<file path="src/rtl/scale_pkg.sv">
// Shared types and default widths for the requantisation scale controller.
package scale_pkg;

  localparam int DEF_ACC_WIDTH  = 32;
  localparam int DEF_M0_WIDTH   = 32;
  localparam int DEF_N_CH       = 16;
  localparam int DEF_ROW_W      = 16;
  localparam int DEF_FIFO_DEPTH = 4;
  localparam int Q_WIDTH        = 8;

  typedef enum logic [1:0] {
    ST_IDLE  = 2'd0,
    ST_RUN   = 2'd1,
    ST_DRAIN = 2'd2
  } scale_state_e;

  // Index width that stays legal for a single-entry table.
  function automatic int addr_w(input int n);
    return (n > 1) ? $clog2(n) : 1;
  endfunction

endpackage

</file>
<file path="src/rtl/skid_fifo.sv">
// Small circular FIFO holding {q, last} results until the int8 sink takes them.
module skid_fifo #(
  parameter int WIDTH = 9,
  parameter int DEPTH = 4
) (
  input  logic                       clk_i,
  input  logic                       rst_ni,
  input  logic                       push_i,
  input  logic [WIDTH-1:0]           wdata_i,
  input  logic                       pop_i,
  output logic [WIDTH-1:0]           rdata_o,
  output logic [$clog2(DEPTH+1)-1:0] count_o
);

  localparam int PW = $clog2(DEPTH);
  localparam int CW = $clog2(DEPTH + 1);

  logic [WIDTH-1:0] mem_q [DEPTH];
  logic [PW-1:0]    wr_q, rd_q;
  logic [CW-1:0]    count_q;
  logic             do_push, do_pop;

  always_comb begin
    do_pop  = pop_i && (count_q != '0);
    do_push = push_i && ((count_q != CW'(DEPTH)) || do_pop);
    rdata_o = mem_q[rd_q];
    count_o = count_q;
  end

  always_ff @(posedge clk_i or negedge rst_ni) begin
    if (!rst_ni) begin
      for (int i = 0; i < DEPTH; i++) mem_q[i] <= '0;
      wr_q    <= '0;
      rd_q    <= '0;
      count_q <= '0;
    end else begin
      if (do_push) begin
        mem_q[wr_q] <= wdata_i;
        wr_q        <= (wr_q == PW'(DEPTH - 1)) ? '0 : wr_q + PW'(1);
      end
      if (do_pop) rd_q <= (rd_q == PW'(DEPTH - 1)) ? '0 : rd_q + PW'(1);
      case ({do_push, do_pop})
        2'b10:   count_q <= count_q + CW'(1);
        2'b01:   count_q <= count_q - CW'(1);
        default: count_q <= count_q;
      endcase
    end
  end

endmodule

</file>
<file path="src/rtl/scale_ctrl.sv">
// Feeds psums with their per-channel scale to an external 1-cycle datapath and
// buffers the int8 results for a backpressured downstream stream.
module scale_ctrl
  import scale_pkg::*;
#(
  parameter int ACC_WIDTH  = DEF_ACC_WIDTH,
  parameter int M0_WIDTH   = DEF_M0_WIDTH,
  parameter int N_CH       = DEF_N_CH,
  parameter int ROW_W      = DEF_ROW_W,
  parameter int FIFO_DEPTH = DEF_FIFO_DEPTH
) (
  input  logic                        clk_i,
  input  logic                        rst_ni,
  input  logic                        cfg_we_i,
  input  logic [addr_w(N_CH)-1:0]     cfg_addr_i,
  input  logic [M0_WIDTH-1:0]         cfg_m0_i,
  input  logic                        start_i,
  input  logic [ROW_W-1:0]            rows_i,
  output logic                        busy_o,
  output logic                        done_o,
  input  logic                        psum_valid_i,
  output logic                        psum_ready_o,
  input  logic [ACC_WIDTH-1:0]        psum_i,
  output logic [M0_WIDTH-1:0]         scale_o,
  output logic                        scale_valid_o,
  output logic [ACC_WIDTH-1:0]        sdata_o,
  output logic                        sdata_valid_o,
  input  logic                        q_valid_i,
  input  logic signed [Q_WIDTH-1:0]   q_i,
  output logic                        out_valid_o,
  input  logic                        out_ready_i,
  output logic [Q_WIDTH-1:0]          out_data_o,
  output logic                        out_last_o,
  output scale_state_e                state_o
);

  localparam int AW  = addr_w(N_CH);
  localparam int CW  = $clog2(FIFO_DEPTH + 1);
  localparam int CW1 = CW + 1;

  scale_state_e        state_q, state_d;
  logic [M0_WIDTH-1:0] scale_tab_q [N_CH];
  logic [AW-1:0]       ch_q;
  logic [ROW_W-1:0]    row_q, rows_q;
  logic                inflight_q, inflight_last_q, zero_done_q;
  logic [CW-1:0]       fifo_count;
  logic [Q_WIDTH:0]    fifo_head;
  logic                start_job, start_zero, accept, beat_last;
  logic                push, pop, drain_done;

  // Both streams transfer on a cycle where valid && ready; a source keeps its
  // beat stable until that cycle. Upstream credit counts the beat still in the
  // datapath so a full FIFO can always absorb it.
  always_comb begin
    start_job     = (state_q == ST_IDLE) && start_i && (rows_i != '0);
    start_zero    = (state_q == ST_IDLE) && start_i && (rows_i == '0);
    psum_ready_o  = (state_q == ST_RUN) &&
                    (({1'b0, fifo_count} + {{CW{1'b0}}, inflight_q}) < CW1'(FIFO_DEPTH));
    accept        = psum_valid_i && psum_ready_o;
    beat_last     = (row_q == rows_q - ROW_W'(1)) && (ch_q == AW'(N_CH - 1));
    sdata_valid_o = accept;
    scale_valid_o = accept;
    sdata_o       = accept ? psum_i : '0;
    scale_o       = accept ? scale_tab_q[ch_q] : '0;
    push          = q_valid_i && inflight_q;
    out_valid_o   = (fifo_count != '0);
    out_data_o    = out_valid_o ? fifo_head[Q_WIDTH:1] : '0;
    out_last_o    = out_valid_o && fifo_head[0];
    pop           = out_valid_o && out_ready_i;
    drain_done    = (state_q == ST_DRAIN) && pop && fifo_head[0];
    done_o        = zero_done_q || drain_done;
    busy_o        = (state_q != ST_IDLE);
    state_o       = state_q;
  end

  always_comb begin
    state_d = state_q;
    case (state_q)
      ST_IDLE:  if (start_job) state_d = ST_RUN;
      ST_RUN:   if (accept && beat_last) state_d = ST_DRAIN;
      ST_DRAIN: if (drain_done) state_d = ST_IDLE;
      default:  state_d = ST_IDLE;
    endcase
  end

  always_ff @(posedge clk_i or negedge rst_ni) begin
    if (!rst_ni) state_q <= ST_IDLE;
    else         state_q <= state_d;
  end

  always_ff @(posedge clk_i or negedge rst_ni) begin
    if (!rst_ni) begin
      ch_q            <= '0;
      row_q           <= '0;
      rows_q          <= '0;
      inflight_q      <= 1'b0;
      inflight_last_q <= 1'b0;
      zero_done_q     <= 1'b0;
    end else begin
      zero_done_q     <= start_zero;
      inflight_q      <= accept;
      inflight_last_q <= accept && beat_last;
      if (start_job) begin
        rows_q <= rows_i;
        ch_q   <= '0;
        row_q  <= '0;
      end else if (accept) begin
        if (ch_q == AW'(N_CH - 1)) begin
          ch_q  <= '0;
          row_q <= row_q + ROW_W'(1);
        end else begin
          ch_q  <= ch_q + AW'(1);
        end
      end
    end
  end

  // Scale table is only writable between jobs so a running job sees one set.
  always_ff @(posedge clk_i or negedge rst_ni) begin
    if (!rst_ni) begin
      for (int i = 0; i < N_CH; i++) scale_tab_q[i] <= '0;
    end else if (cfg_we_i && (state_q == ST_IDLE)) begin
      scale_tab_q[cfg_addr_i] <= cfg_m0_i;
    end
  end

  skid_fifo #(
    .WIDTH (Q_WIDTH + 1),
    .DEPTH (FIFO_DEPTH)
  ) u_fifo (
    .clk_i   (clk_i),
    .rst_ni  (rst_ni),
    .push_i  (push),
    .wdata_i ({q_i, inflight_last_q}),
    .pop_i   (pop),
    .rdata_o (fifo_head),
    .count_o (fifo_count)
  );

endmodule

</file>
<file path="config.mk">
export PLATFORM = ihp-sg13g2
export DESIGN_NAME = scale_ctrl
export DESIGN_NICKNAME = d
export VERILOG_FILES = /design/src/rtl/scale_pkg.sv /design/src/rtl/skid_fifo.sv /design/src/rtl/scale_ctrl.sv
export SDC_FILE = /design/constraint.sdc
export NUM_CORES = 1
export LEC_CHECK = 0
export BUFFER_PORTS_ARGS = -buffer_cell sg13g2_buf_2
export CAP_MARGIN = 15
export CORE_MARGIN = 20
export CORE_UTILIZATION = 40
export CTS_BUF_LIST = sg13g2_buf_8
export DETAILED_ROUTE_END_ITERATION = 12
export PLACE_DENSITY_LB_ADDON = 0.08
export SYNTH_ARGS = -nofsm -noshare
export SYNTH_HDL_FRONTEND = slang
export SYNTH_SLANG_ARGS = --single-unit
</file>
<file path="constraint.sdc">
create_clock -name clk_i -period 1.5 [get_ports clk_i]
set_clock_uncertainty 0.05 [all_clocks]
set_input_delay 0.075 -clock clk_i [delete_from_list [all_inputs] [get_ports clk_i]]
set_output_delay 0.075 -clock clk_i [all_outputs]
set_load 0.03 [all_outputs]
</file>
Word-level counts from Yosys, hierarchy flattened
Index checks and enable logic that the tools add are counted.
Widths: inputs -> output; s select.
{"block": "word_totals", "ff_bits": 596, "input_bits": 99}
{"block": "classes", "addsub": 8, "n_lt_le_gt_ge": 7, "eq_ne": 12, "muxes": 28, "bitwise": 4, "reduce_logical": 29}
{"operator": "$bwmux 512", "count": 1}
{"operator": "$mux 32", "count": 5}
{"operator": "$bmux 32 s4", "count": 1}
{"operator": "$demux 32 s4", "count": 1}
{"operator": "$mux 16", "count": 3}
{"operator": "$bwmux 36", "count": 1}
{"operator": "$mux 9", "count": 3}
{"operator": "$bmux 9 s2", "count": 1}
{"operator": "$demux 9 s2", "count": 1}
{"operator": "$logic_and 1x1->1", "count": 17}
{"operator": "$add 16x1->16 const B", "count": 1}
{"operator": "$eq 16x16->1", "count": 1}
{"operator": "$logic_not 16->1", "count": 1}
{"operator": "$reduce_bool 16->1", "count": 1}
{"operator": "$sub 16x1->16 const B", "count": 1}
{"operator": "$mux 4", "count": 3}
{"operator": "$ge 5x5->1 const B", "count": 2}
{"operator": "$mux 2", "count": 5}
{"operator": "$not 4->5", "count": 2}
{"operator": "$eq 2x2->1 const B", "count": 4}
{"operator": "$mux 8", "count": 1}
{"operator": "$reduce_bool 2->1", "count": 4}
{"operator": "$ge 3x3->1 const B", "count": 2}
{"operator": "$not 2->3", "count": 2}
{"operator": "20 further kinds", "count": 24}

Longest topological paths before layout
Gate-level depths: netlist of the first run.
{"block": "logic_depth", "word_depth": 7, "ltp_mapped": 10, "depth_no_buf": 6}

Modules after synthesis
Synthesis of the first run repeated with hierarchy kept, for this count alone.
{"block": "hier_totals", "cells_unflattened": 1930, "hier_area_um2": 51755.5}
{"module": "scale_ctrl", "n_inst": 1, "cells_per_inst": 1795, "area_each_um2": 48086.9, "seq_area_each_um2": 27090.8}
{"module": "skid_fifo", "n_inst": 1, "cells_per_inst": 135, "area_each_um2": 3668.7, "seq_area_each_um2": 2106.5}

Least setup slack after synthesis of the first run
OpenSTA, ideal clock, no wires.
{"block": "synth_timing", "kind": "reg2reg", "startpoint": "register rows_q[0]", "endpoint": "register state_q[1], in the netlist state_o[1]", "setup_ns": 0.117, "arrival_ns": 1.354, "setup_slack_ns": -0.021, "path_stages_with_launch": 10, "path_cell_list": "dfrbpq_1 -> buf_16 -> or4_1 -> buf_1 -> nor4_2 -> mux2_1 -> a22oi_1 -> and4_1 -> buf_8 -> nand2b_1"}
{"block": "synth_via", "elab_chain_len": 6}
{"element": "from (decl)", "line_no": "scale_ctrl.sv:44", "text": "logic [ROW_W-1:0] row_q, rows_q;"}
{"element": "from (signal assigned)", "line_no": "scale_ctrl.sv:104", "text": "rows_q <= rows_i;"}
{"element": "$sub 16x1->16", "line_no": "scale_ctrl.sv:60", "text": "beat_last = (row_q == rows_q - ROW_W'(1)) && (ch_q == AW'(N_CH - 1));"}
{"element": "$eq 16x16->1", "line_no": "scale_ctrl.sv:60"}
{"element": "$logic_and 1x1->1", "line_no": "scale_ctrl.sv:60"}
{"element": "$logic_and 1x1->1", "line_no": "scale_ctrl.sv:80", "text": "ST_RUN: if (accept && beat_last) state_d = ST_DRAIN;"}
{"element": "$ne 2x1->1 (no line)"}
{"element": "$reduce_and 3->1 (no line)"}
{"element": "to (signal assigned)", "line_no": "scale_ctrl.sv:88", "text": "else state_q <= state_d;"}
{"element": "to (decl)", "line_no": "scale_ctrl.sv:41", "text": "scale_state_e state_q, state_d;"}
Every way passes these cells.
A chain may end at the register's enable or synchronous reset.

Worst setup path in the final report of the first run
{"block": "layout_timing", "startpoint": "register ch_q[2]", "endpoint": "output scale_o[29]"}
{"block": "layout_via", "elab_chain_len": 5}
{"element": "from (decl)", "line_no": "scale_ctrl.sv:43", "text": "logic [AW-1:0] ch_q;"}
{"element": "from (signal assigned)", "line_no": "scale_ctrl.sv:112", "text": "ch_q <= ch_q + AW'(1);"}
{"element": "$not 4->5 (implied by the code)", "line_no": "scale_ctrl.sv:64", "text": "scale_o = accept ? scale_tab_q[ch_q] : '0;"}
{"element": "$bmux 32 s4", "line_no": "scale_ctrl.sv:64"}
{"element": "$mux 32 (implied by the code) (2 in series)", "line_no": "scale_ctrl.sv:64"}
{"element": "$mux 32", "line_no": "scale_ctrl.sv:64"}
{"element": "to (decl)", "line_no": "scale_ctrl.sv:24", "text": "output logic [M0_WIDTH-1:0] scale_o,"}
Every way passes these cells. The select of a mux whose other input is x is not followed.

==> reports/summary.txt, run 1 <==
Run status: finished, violations left
Violated checks: max-fanout violations, negative setup slack
Sequential area share after synthesis: 57.11%
Net switching power of the design: 9.477 mW
Row Count: 93
Drc violations: 0
CP startpoint: ch_q[2]
Wire length of the first global-routing pass: 158400 µm
Worst Setup End Kind: output port
Yosys synthesis warning count: 1
Root buffer cell: buf_8
TritonCTS clock tree: built
Number of storage elements in the synthesis netlist: 596
Clock sink count: 596
Area of the core: 125500 µm²
Layout Area Growth over Synthesis: 21.95%
Number of antenna violations at the first check in global routing: 0
Path type of the worst min-delay path: primary input to async pin
Horizontal die dimension: 397.5 µm
Buffer depth of the longest clock path: 3
Comb pwr share: 27.6%
Time the worst path needs with I/O delays and setup: 1.708 ns
Number of global-route vias before repair: 19500
DRT Pass-1 Iters: 4
Filler Cells Inserted: 6483
Worst-case setup margin in the final layout: -0.2080 ns
Pin count of the biggest net entering global routing: 17
Average size of a mapped cell: 26.73 µm²
Crit share post-route: 113.9%
Slew at the pin closest to its max-slew limit: 0.3909 ns
Critical path class: register to output port
Share of total power consumed by net switching: 19.85%
Vias after detailed routing: 17120
Area taken by multi-input logic gates: 20070 µm²
Buffers added on ports: 179
Number of endpoints failing setup at the final stage: 68
Cell type contributing the most total cell area after synthesis: dfrbpq_1
Kind of start point of the critical path: register
Relative slew margins: 84.41%
Worst IR Drop VDD: 9545 µV
Fmax: 0.5855 GHz
Hold Fails Final Rpt: 0
Leading cell types in the layout, fill and taps excluded: 588 x mux2_1, 588 x dfrbpq_1, 256 x buf_8, 236 x buf_1, 183 x buf_2
Number of vias per cell: 6.870
Max Fanout on Critical Path: 8
Data required time of the critical path: 1.37 ns
R2R setup slack: -0.05 ns
Leakage power: 4516 nW
ANT cells: 0
H-tree lvl count: 4
Pins over their fanout limit: 1
Number of distinct library cells after synthesis: 33
Biggest area contributors in the synthesized netlist: dfrbpq_1 57%, mux2_1 21%, mux4_1 12%
GRT Residual Overflow: 0
Core occupancy in the finished layout: 49.66%
Share of power burned in the clock network: 18.6%
Design internal power: 38.27 mW
Number of tap cells inserted: 0
Max-cap violations: 0
Final GP Congestion: 0.5442
Worst-Skew Late Latency: 0.38 ns
Syn Std Cell Area: 51130 µm²
Clock transition at path regs: 0.03 ns
Final net count: 2586
Net count after synthesis: 2012
Vertical die dimension: 397.5 µm
Power density relative to cell area: 765.8 nW/µm²
Cts bufs inserted: 92
Pins Over Slew Limit: 0
Setup crit end: scale_o[29]
Post-Syn Instances: 1913
Worst Reg2Reg Path Length in Cells: 10
Startpoint of the most critical register-to-register path: inflight_q
Fraction of post-synthesis cell area in the top cell type by area: 57.11%
Top-level I/O count: 180
Capturing point of the worst reg2reg path: row_q[10]
Sum Neg Setup Slack: -8.371 ns
Share of post-route cells with drive strength above 1: 22.87%
Setup repair after global routing missed its margin: true
Detailed Route Iter0 Violations: 570
Initial cell density of the core: 40.72%
Overall die area: 158000 µm²
Worst EP arrival: 1.58 ns
Avg WL per Cell: 43.00 µm
Final wirelength: 107200 µm
Register area: 29210 µm²
Final hold slack: 0.08147 ns
Global-route usage over all layers: 8.746%
Number of routed nets with antenna violations: 0
Portion of total power attributed to sequential cells: 53.9%
Detailed placer's ending HPWL: 77230 µm
-- per-stage QoR --
stage	cells	power [mW]	cell area, µm²	setup slack, ns
2_1_floorplan	1913	34.12	51130	0.02184
6_report	2492	47.75	62350	-0.2080
3_3_place_gp	2293	37.21	56030	-0.08126
4_1_cts	2469	47.43	61170	-0.2914
3_5_place_dp	2293	37.26	56030	-0.06517
5_1_grt	2492	49.35	62350	-0.3578
-- metal layers --
layer	GRT usage, %	routed length (µm)	share of wire (%)
Metal2	19.62	53390	50
Metal3	15.60	52600	49
Metal4	0.1031	1170	1.1
Metal5	0	0	0
-- synth_stat cells (all sizes together) --
cell type,count
or4,5
nand3b,12
dfrbpq,596
nor3,10
mux2,588
nor4,11
nand4,11
or2,5
and4,7
a21oi,8
xor2,22
a221oi,7
and3,1
or3,7
nand2,20
nor2,39
nand3,16
inv,13
buf,237
o21ai,17
mux4,157
nor2b,45
xnor2,13
nand2b,18
and2,41
a22oi,6
a21o,1
-- power groups by stage --
| stage | logic, mW | clock network (mW) | registers, mW |
|---|---|---|---|
| 2_1_floorplan | 8.61 | 0 | 25.5 |
| 3_3_place_gp | 11.3 | 0 | 25.9 |
| 3_5_place_dp | 11.3 | 0 | 25.9 |
| 4_1_cts | 12.7 | 8.97 | 25.7 |
| 5_1_grt | 13.9 | 9.56 | 25.9 |
| 6_report | 13.2 | 8.86 | 25.7 |
-- worst max-delay path: stages (launching register included) --
cell	delay (ns)
dfrbpq_2	0.22
buf_16	0.11
buf_16	0.09
buf_1	0.09
buf_8	0.09
mux4_1	0.22
mux4_1	0.21
nor2b_1	0.08
buf_4	0.09
-- cell type report --
| class | instances | share of cell area [%] |
|---|---|---|
| inverter | 13 | 0.1339 |
| clock inverter | 1 | 0.008731 |
| sequential | 596 | 46.85 |
| clock buffer | 98 | 3.708 |
| multi-input combinational | 1067 | 32.20 |
| timing repair buffer | 717 | 17.10 |
-- registers in the layout, summed over array words and instances (netlist names) --
signal,cells
inflight_q,1
scale_tab_q,512
state_o,2
row_q,16
u_fifo.wr_q,2
u_fifo.mem_q,36
inflight_last_q,1
zero_done_q,1
ch_q,4
u_fifo.rd_q,2
u_fifo.count_o,3
rows_q,16
-- cells by family after synthesis --
kind of cell	count (synthesis)	share of synthesized area (%)
AOI/OAI and AO/OA	39	0.7945
xor gates and xnor gates	35	0.9937
buffers and inverters	250	3.904
DFF	596	57.11
muxes	745	32.57
and+or+nand+nor	248	4.631
-- worst min-delay path by stage --
stage,startpoint,endpoint,slack [ns]
after detailed placement,start_i,zero_done_q,0.20
after floorplan,rst_ni,ch_q[0],0.12
after global placement,start_i,zero_done_q,0.19
after global routing,rst_ni,scale_tab_q[290],0.05
after CTS,rst_ni,scale_tab_q[118],0.05
final,rst_ni,scale_tab_q[185],0.08
-- timing repair --
item | CTS | global route
setup buffers | 18 | 27
hold buffers | 60 | 0
endpoints found under the setup margin | 144 | 559
pin swaps | 45 | 24
resized for setup | 209 | 116
gates cloned | 0 | 0
endpoints found under the hold margin | 387 | 0
(Power assumes the default switching activity.)
==> run 2: changes to the inputs <==
==> constraint.sdc (replaced) <==
create_clock -name clk_i -period 1.5 [get_ports clk_i]
set_clock_uncertainty 0.05 [all_clocks]
set_input_delay 0.3 -clock clk_i [delete_from_list [all_inputs] [get_ports clk_i]]
set_output_delay 0.3 -clock clk_i [all_outputs]
set_load 0.03 [all_outputs]
==> reports/summary.txt, run 2 (synthesis results as in run 1) <==
Layout Area Growth over Synthesis: 22.02% (about the same)
Cells on Worst Hold Path: 2
Pins Over Slew Limit: 0 (unchanged)
Global-route usage over all layers: 8.591% (-0.15 points)
Overall die area: 158000 µm² (unchanged)
Area taken by multi-input logic gates: 20180 µm² (+0.51%)
Worst-Skew Late Latency: 0.38 ns (about the same)
Root buffer cell: buf_8
Crit path max-delay cell type: dfrbpq_2
Number of global-route vias before repair: 19250 (-1.3%)
DRT Pass-1 Iters: 4 (unchanged)
Register area: 29220 µm² (about the same)
Final hold slack: 0.08175 ns (+0.0002815 ns)
Worst Reg2Reg Path Length in Cells: 10 (unchanged)
Hold Fails Final Rpt: 0 (unchanged)
Filler Cells Inserted: 6505 (+0.34%)
Critical Path, Cell by Cell: buf_16 -> buf_2 -> buf_16 -> buf_16 -> mux4_1 -> mux4_1 -> nor2b_2 -> buf_8
Share of power burned in the clock network: 18.3% (-0.3 points)
Metal3 WL: 48460 µm (-7.9%)
Sum Neg Setup Slack: -21.05 ns (-12.68 ns)
Initial cell density of the core: 40.72% (unchanged)
Avg WL per Cell: 42.87 µm (-0.31%)
Worst slack, placed: -0.1714 ns (-0.1063 ns)
Vias after detailed routing: 17050 (-0.43%)
Path type of the worst min-delay path: primary input to register
Time the worst path needs with I/O delays and setup: 1.923 ns (+0.2150 ns)
Row Count: 93 (unchanged)
Worst-case setup margin in the final layout: -0.4230 ns (-0.2150 ns)
Drc violations: 0 (unchanged)
Cell family with the largest share of critical-path delay: buffers and inverters
Design internal power: 38.70 mW (+1.1%)
Max-cap violations: 0 (unchanged)
Vertical die dimension: 397.5 µm (unchanged)
Number of endpoints failing setup at the final stage: 82 (+21%)
Detailed placer's ending HPWL: 77470 µm (+0.31%)
Clock transition at path regs: 0.03 ns (about the same)
Setup repair after global routing missed its margin: true
Area of the core: 125500 µm² (unchanged)
Leading cell types in the layout, fill and taps excluded: 588 x mux2_1, 585 x dfrbpq_1, 273 x buf_8, 227 x buf_1, 188 x buf_2
Detailed Route Iter0 Violations: 554 (-2.8%)
TritonCTS clock tree: built
Critical path's most frequent cell: buf_16
Wire length of the first global-routing pass: 155500 µm (-1.8%)
Share of post-route cells with drive strength above 1: 25.92% (+3.0 points)
Metal4 WL post-DR: 943 µm (-19%)
Number of antenna violations at the first check in global routing: 0 (unchanged)
Critical path class: register to output port
Violated checks: max-fanout violations, negative setup slack
Largest registers: scale_tab_q (512), u_fifo.mem_q (36)
Portion of total power attributed to sequential cells: 53.3% (-0.6 points)
Number of tap cells inserted: 0 (unchanged)
Crit share post-route: 128.2% (+14 points)
Relative slew margins: 89.30% (+4.9 points)
Core occupancy in the finished layout: 49.69% (about the same)
Number of vias per cell: 6.893 (+0.33%)
Horizontal die dimension: 397.5 µm (unchanged)
Final GP Congestion: 0.5407 (-0.64%)
Kind of start point of the critical path: register
Data required time of the critical path: 1.15 ns (-0.22 ns)
Pin count of the biggest net entering global routing: 17 (unchanged)
Worst IR Drop VDD: 13620 µV (+43%)
Maximum cell stage delay along the critical path: 0.24 ns (+0.02 ns)
Buffers added on ports: 179 (unchanged)
Commonest non-fill, non-tap cell in the layout: mux2_1
Fmax: 0.5200 GHz (-11%)
Clock sink count: 596 (unchanged)
Leakage power: 4508 nW (-0.17%)
Number of routed nets with antenna violations: 0 (unchanged)
GRT Residual Overflow: 0 (unchanged)
Cts bufs inserted: 92 (unchanged)
Top Metal Used: Metal4
Pins over their fanout limit: 1 (unchanged)
Number of flip-flops under the largest register name: 512 (unchanged)
Net switching power of the design: 9.561 mW (+0.88%)
H-tree lvl count: 4 (unchanged)
Run status: finished, violations left
Worst Setup End Kind: output port
Worst EP arrival: 1.57 ns (about the same)
Register name with the most flops: scale_tab_q
Slew at the pin closest to its max-slew limit: 0.2684 ns (-0.1224 ns)
Max Fanout on Critical Path: 7 (-1)
Buffer depth of the longest clock path: 3 (unchanged)
Number of logic stages on the critical path including buffering: 8 (unchanged)
Top-level I/O count: 180 (unchanged)
Comb pwr share: 28.3% (+0.7 points)
Share of total power consumed by net switching: 19.81% (-0.038 points)
Wire length on Metal2: 56620 µm (+6.0%)
Final net count: 2566 (-0.77%)
ANT cells: 0 (unchanged)
Final wirelength: 106000 µm (-1.1%)
CP bufs+invs: 5 (unchanged)
Power density relative to cell area: 773.6 nW/µm² (+1.0%)
==> run 2: layer usage <==
metal | vias to the layer above | GRT usage (%)
Metal1 | 8707 | -
Metal3 | 133 | 14.30
Metal2 | 8206 | 20.65
Metal4 | 0 | 0
Metal5 | - | 0
==> run 2: cell type report <==
class | count | share of cell area [%]
multi-input combinational | 1067 | 32.34
clock buffer | 97 | 3.668
inverter | 13 | 0.1192
clock inverter | 3 | 0.02908
timing repair buffer | 697 | 17.01
sequential | 596 | 46.84
==> run 2: worst paths after layout <==
kind / from / endpoint / slack [ns]
setup / recovery: ch_q[2] / scale_o[15] / -0.42
hold / removal: rows_i[15] / rows_q[15] / 0.08
max in group asynchronous: rst_ni / scale_tab_q[503] / 0.44
setup reg to reg: ch_q[2] / row_q[13] / -0.08
min in group asynchronous: rst_ni / scale_tab_q[419] / 0.12
hold reg to reg: u_fifo.mem_q[22] / u_fifo.mem_q[22] / 0.27
==> run 2: per-stage QoR <==
step	std cells	power, mW	instance area (µm²)
6_report	2473	48.26	62380
2_1_floorplan	1913	34.31	51340
3_5_place_dp	2308	38.13	56940
3_3_place_gp	2305	38.05	56920
5_1_grt	2473	49.84	62380
4_1_cts	2438	47.87	61130
==> run 2: timing repair <==
item | CTS | global route
setup endpoints to repair | 94 | 377
setup buffers | 28 | 28
pin swaps | 50 | 33
hold endpoints to repair | 2 | 11
resized for setup | 198 | 96
hold buffers | 2 | 11
==> run 2: power by group through the flow <==
stage	sequential, mW	clock, mW	combinational [mW]
final	25.7	8.84	13.7
after CTS	25.8	8.92	13.2
after global placement	25.9	0	12.1
after detailed placement	25.9	0	12.2
after global routing	25.9	9.52	14.4
after floorplan	25.5	0	8.80
==> run 3: changes to the inputs <==
--- a/config.mk
+++ b/config.mk
@@ -6,9 +6,8 @@
 export NUM_CORES = 1
 export LEC_CHECK = 0
 export BUFFER_PORTS_ARGS = -buffer_cell sg13g2_buf_2
-export CAP_MARGIN = 15
 export CORE_MARGIN = 20
-export CORE_UTILIZATION = 40
+export CORE_UTILIZATION = 50
 export CTS_BUF_LIST = sg13g2_buf_8
 export DETAILED_ROUTE_END_ITERATION = 12
 export PLACE_DENSITY_LB_ADDON = 0.08
==> reports/summary.txt, run 3 (synthesis results as in run 1) <==
Avg WL per Cell: 41.47 µm (-3.3%)
Data required time of the critical path: 1.15 ns (about the same)
Clock transition at path regs: 0.04 ns (about the same)
Pins Over Slew Limit: 0 (unchanged)
Detailed Route Iter0 Violations: 666 (+20%)
Startpoint of the most critical register-to-register path: u_fifo.count_o[0]
CP startpoint: ch_q[2]
Hold Fails Final Rpt: 0 (unchanged)
Fmax: 0.5246 GHz (+0.88%)
Placed cell area: 56880 µm² (-0.11%)
Sum Neg Setup Slack: -20.75 ns (+0.3034 ns)
Area of the core: 100100 µm² (-20%)
Kind of start point of the critical path: register
Path type of the worst min-delay path: primary input to register
H-tree lvl count: 4 (unchanged)
Worst IR Drop VDD: 32230 µV (+140%)
TritonCTS clock tree: built
Register name with the most flops: scale_tab_q
Row Count: 83 (-11%)
Initial cell density of the core: 51.05% (+10 points)
Worst-case setup margin in the final layout: -0.4063 ns (+0.01669 ns)
Clock sink count: 596 (unchanged)
Pin count of the biggest net entering global routing: 17 (unchanged)
Hold-critical path endpoint: rows_q[4]
Power density relative to cell area: 778.1 nW/µm² (+0.57%)
Final wirelength: 101300 µm (-4.5%)
Number of routed nets with antenna violations: 0 (unchanged)
Number of flip-flops under the largest register name: 512 (unchanged)
Max-cap violations: 0 (unchanged)
Overall die area: 129400 µm² (-18%)
Worst-Skew Late Latency: 0.38 ns (about the same)
Critical Path, Cell by Cell: buf_16 -> buf_16 -> buf_1 -> mux4_1 -> mux4_1 -> nor2b_2 -> buf_8
Relative slew margins: 86.22% (-3.1 points)
Filler Cells Inserted: 4451 (-32%)
Capturing point of the worst reg2reg path: row_q[7]
Startpoint of the tightest hold check path: rows_i[4]
Violated checks: max-fanout violations, negative setup slack
Number of endpoints failing setup at the final stage: 83 (+1.2%)
Number of antenna violations at the first check in global routing: 0 (unchanged)
Wire length of the first global-routing pass: 149800 µm (-3.7%)
Leakage power: 2970 nW (-34%)
Crit share post-route: 127.1% (-1.1 points)
Top-level I/O count: 180 (unchanged)
Critical path class: register to output port
Buffers added on ports: 179 (unchanged)
Worst Setup End Kind: output port
Worst EP arrival: 1.56 ns (about the same)
R2R setup slack: -0.05 ns (+0.03 ns)
Vertical die dimension: 359.8 µm (-9.5%)
Root buffer cell: buf_8
Cts bufs inserted: 92 (unchanged)
ANT cells: 0 (unchanged)
Crit path max-delay cell type: mux4_1
Number of global-route vias before repair: 19150 (-0.54%)
Buffer depth of the longest clock path: 3 (unchanged)
Detailed placer's ending HPWL: 73840 µm (-4.7%)
Time the worst path needs with I/O delays and setup: 1.906 ns (-0.01669 ns)
Slew at the pin closest to its max-slew limit: 0.3456 ns (+0.07719 ns)
Final GP Congestion: 0.4839 (-11%)
Vias after detailed routing: 17150 (+0.60%)
Horizontal die dimension: 359.8 µm (-9.5%)
Cells on Worst Hold Path: 2 (unchanged)
Worst Reg2Reg Path Length in Cells: 9 (-1)
Maximum cell stage delay along the critical path: 0.25 ns (about the same)
GRT Residual Overflow: 0 (unchanged)
Setup repair after global routing missed its margin: true
Pins over their fanout limit: 1 (unchanged)
Layout Area Growth over Synthesis: 20.90%
Max Fanout on Critical Path: 8 (+1)
Global-route usage over all layers: 10.09% (+1.5 points)
Run status: finished, violations left
Final design area excluding fillers: 61810 µm² (-0.92%)
Final net count: 2536 (-1.2%)
Number of tap cells inserted: 0 (unchanged)
Non-filler cells in the finished layout: 2442 (-1.3%)
Drc violations: 0 (unchanged)
Leading cell types in the layout, fill and taps excluded: 588 x mux2_1, 586 x dfrbpq_1, 269 x buf_8, 224 x buf_1, 179 x buf_2
DRT Pass-1 Iters: 5 (+1)
Largest registers: scale_tab_q (512), u_fifo.mem_q (36)
Number of vias per cell: 7.022 (+1.9%)
Share of post-route cells with drive strength above 1: 25.47% (-0.45 points)
Post-placement cell count: 2302 (-0.26%)
Commonest non-fill, non-tap cell in the layout: mux2_1
-- run 3: cell count changes in the layout (fill, tap and decap cells not counted), sizes merged --
cell	change
inv	-2
buf	-20
dlygate4sd3	-9
-- run 3: critical path, delay by kind of cell, from the launching register on --
family / cells / cell delay (ns)
muxes: 2 / 0.48
buffers and inverters: 4 / 0.36
DFF: 1 / 0.21
and+or+nand+nor: 1 / 0.12
-- run 3: worst max path at each step --
| stage | slack, ns | to |
|---|---|---|
| finish | -0.41 | scale_o[26] |
| global route | -0.53 | scale_o[16] |
| CTS | -0.46 | scale_o[29] |
| detailed placement | -0.17 | row_q[7] |
| global placement | -0.17 | row_q[12] |
| floorplan | -0.02 | scale_o[10] |
-- run 3: power breakdown --
| group | internal [mW] | switching (mW) | total (mW) |
|---|---|---|---|
| Sequential | 24.8 | 0.926 | 25.7 |
| Combinational | 9.03 | 4.52 | 13.6 |
| Clock | 4.81 | 3.99 | 8.79 |
| Total | 38.7 | 9.43 | 48.1 |
-- run 3: repair_timing --
action	in CTS	in global routing
hold endpoints to repair	1	3
endpoints found under the setup margin	123	241
pin swaps	53	22
hold buffers	1	3
setup buffers	22	18
gates cloned	0	0
gates resized for setup	199	83
-- run 3: through the flow --
| step | total power [mW] | hold WS, ns | worst slack, ns | util [%] |
|---|---|---|---|---|
| final | 48.09 | 0.06209 | -0.4063 | 61.72 |
| after global routing | 49.57 | 0.00003259 | -0.5315 | 61.72 |
| after CTS | 47.69 | 0.003797 | -0.4614 | 60.92 |
| after detailed placement | 37.96 | 0.2558 | -0.1739 | 56.80 |
| after global placement | 37.85 | 0.2471 | -0.1675 | 56.79 |
| after floorplan | 34.31 | 0.2486 | -0.02142 | - |
-- run 3: per-layer routing --
layer / wire length (µm) / share of wire [%] / vias up / global-route usage, %
Metal5: 0 / 0 / - / 0
Metal3: 48530 / 48 / 201 / 17.44
Metal1: - / - / 8645 / -
Metal4: 1476 / 1.5 / 0 / 0.2522
Metal2: 51270 / 51 / 8302 / 23.18
-- run 3: area by class of cell --
class	count	area, µm²	area share (%)
sequential	596	29220	47.27
multi-input combinational	1067	20170	32.63
timing repair buffer	667	10030	16.22
clock buffer	98	2312	3.740
inverter	13	78.02	0.1262
clock inverter	1	5.443	0.008806
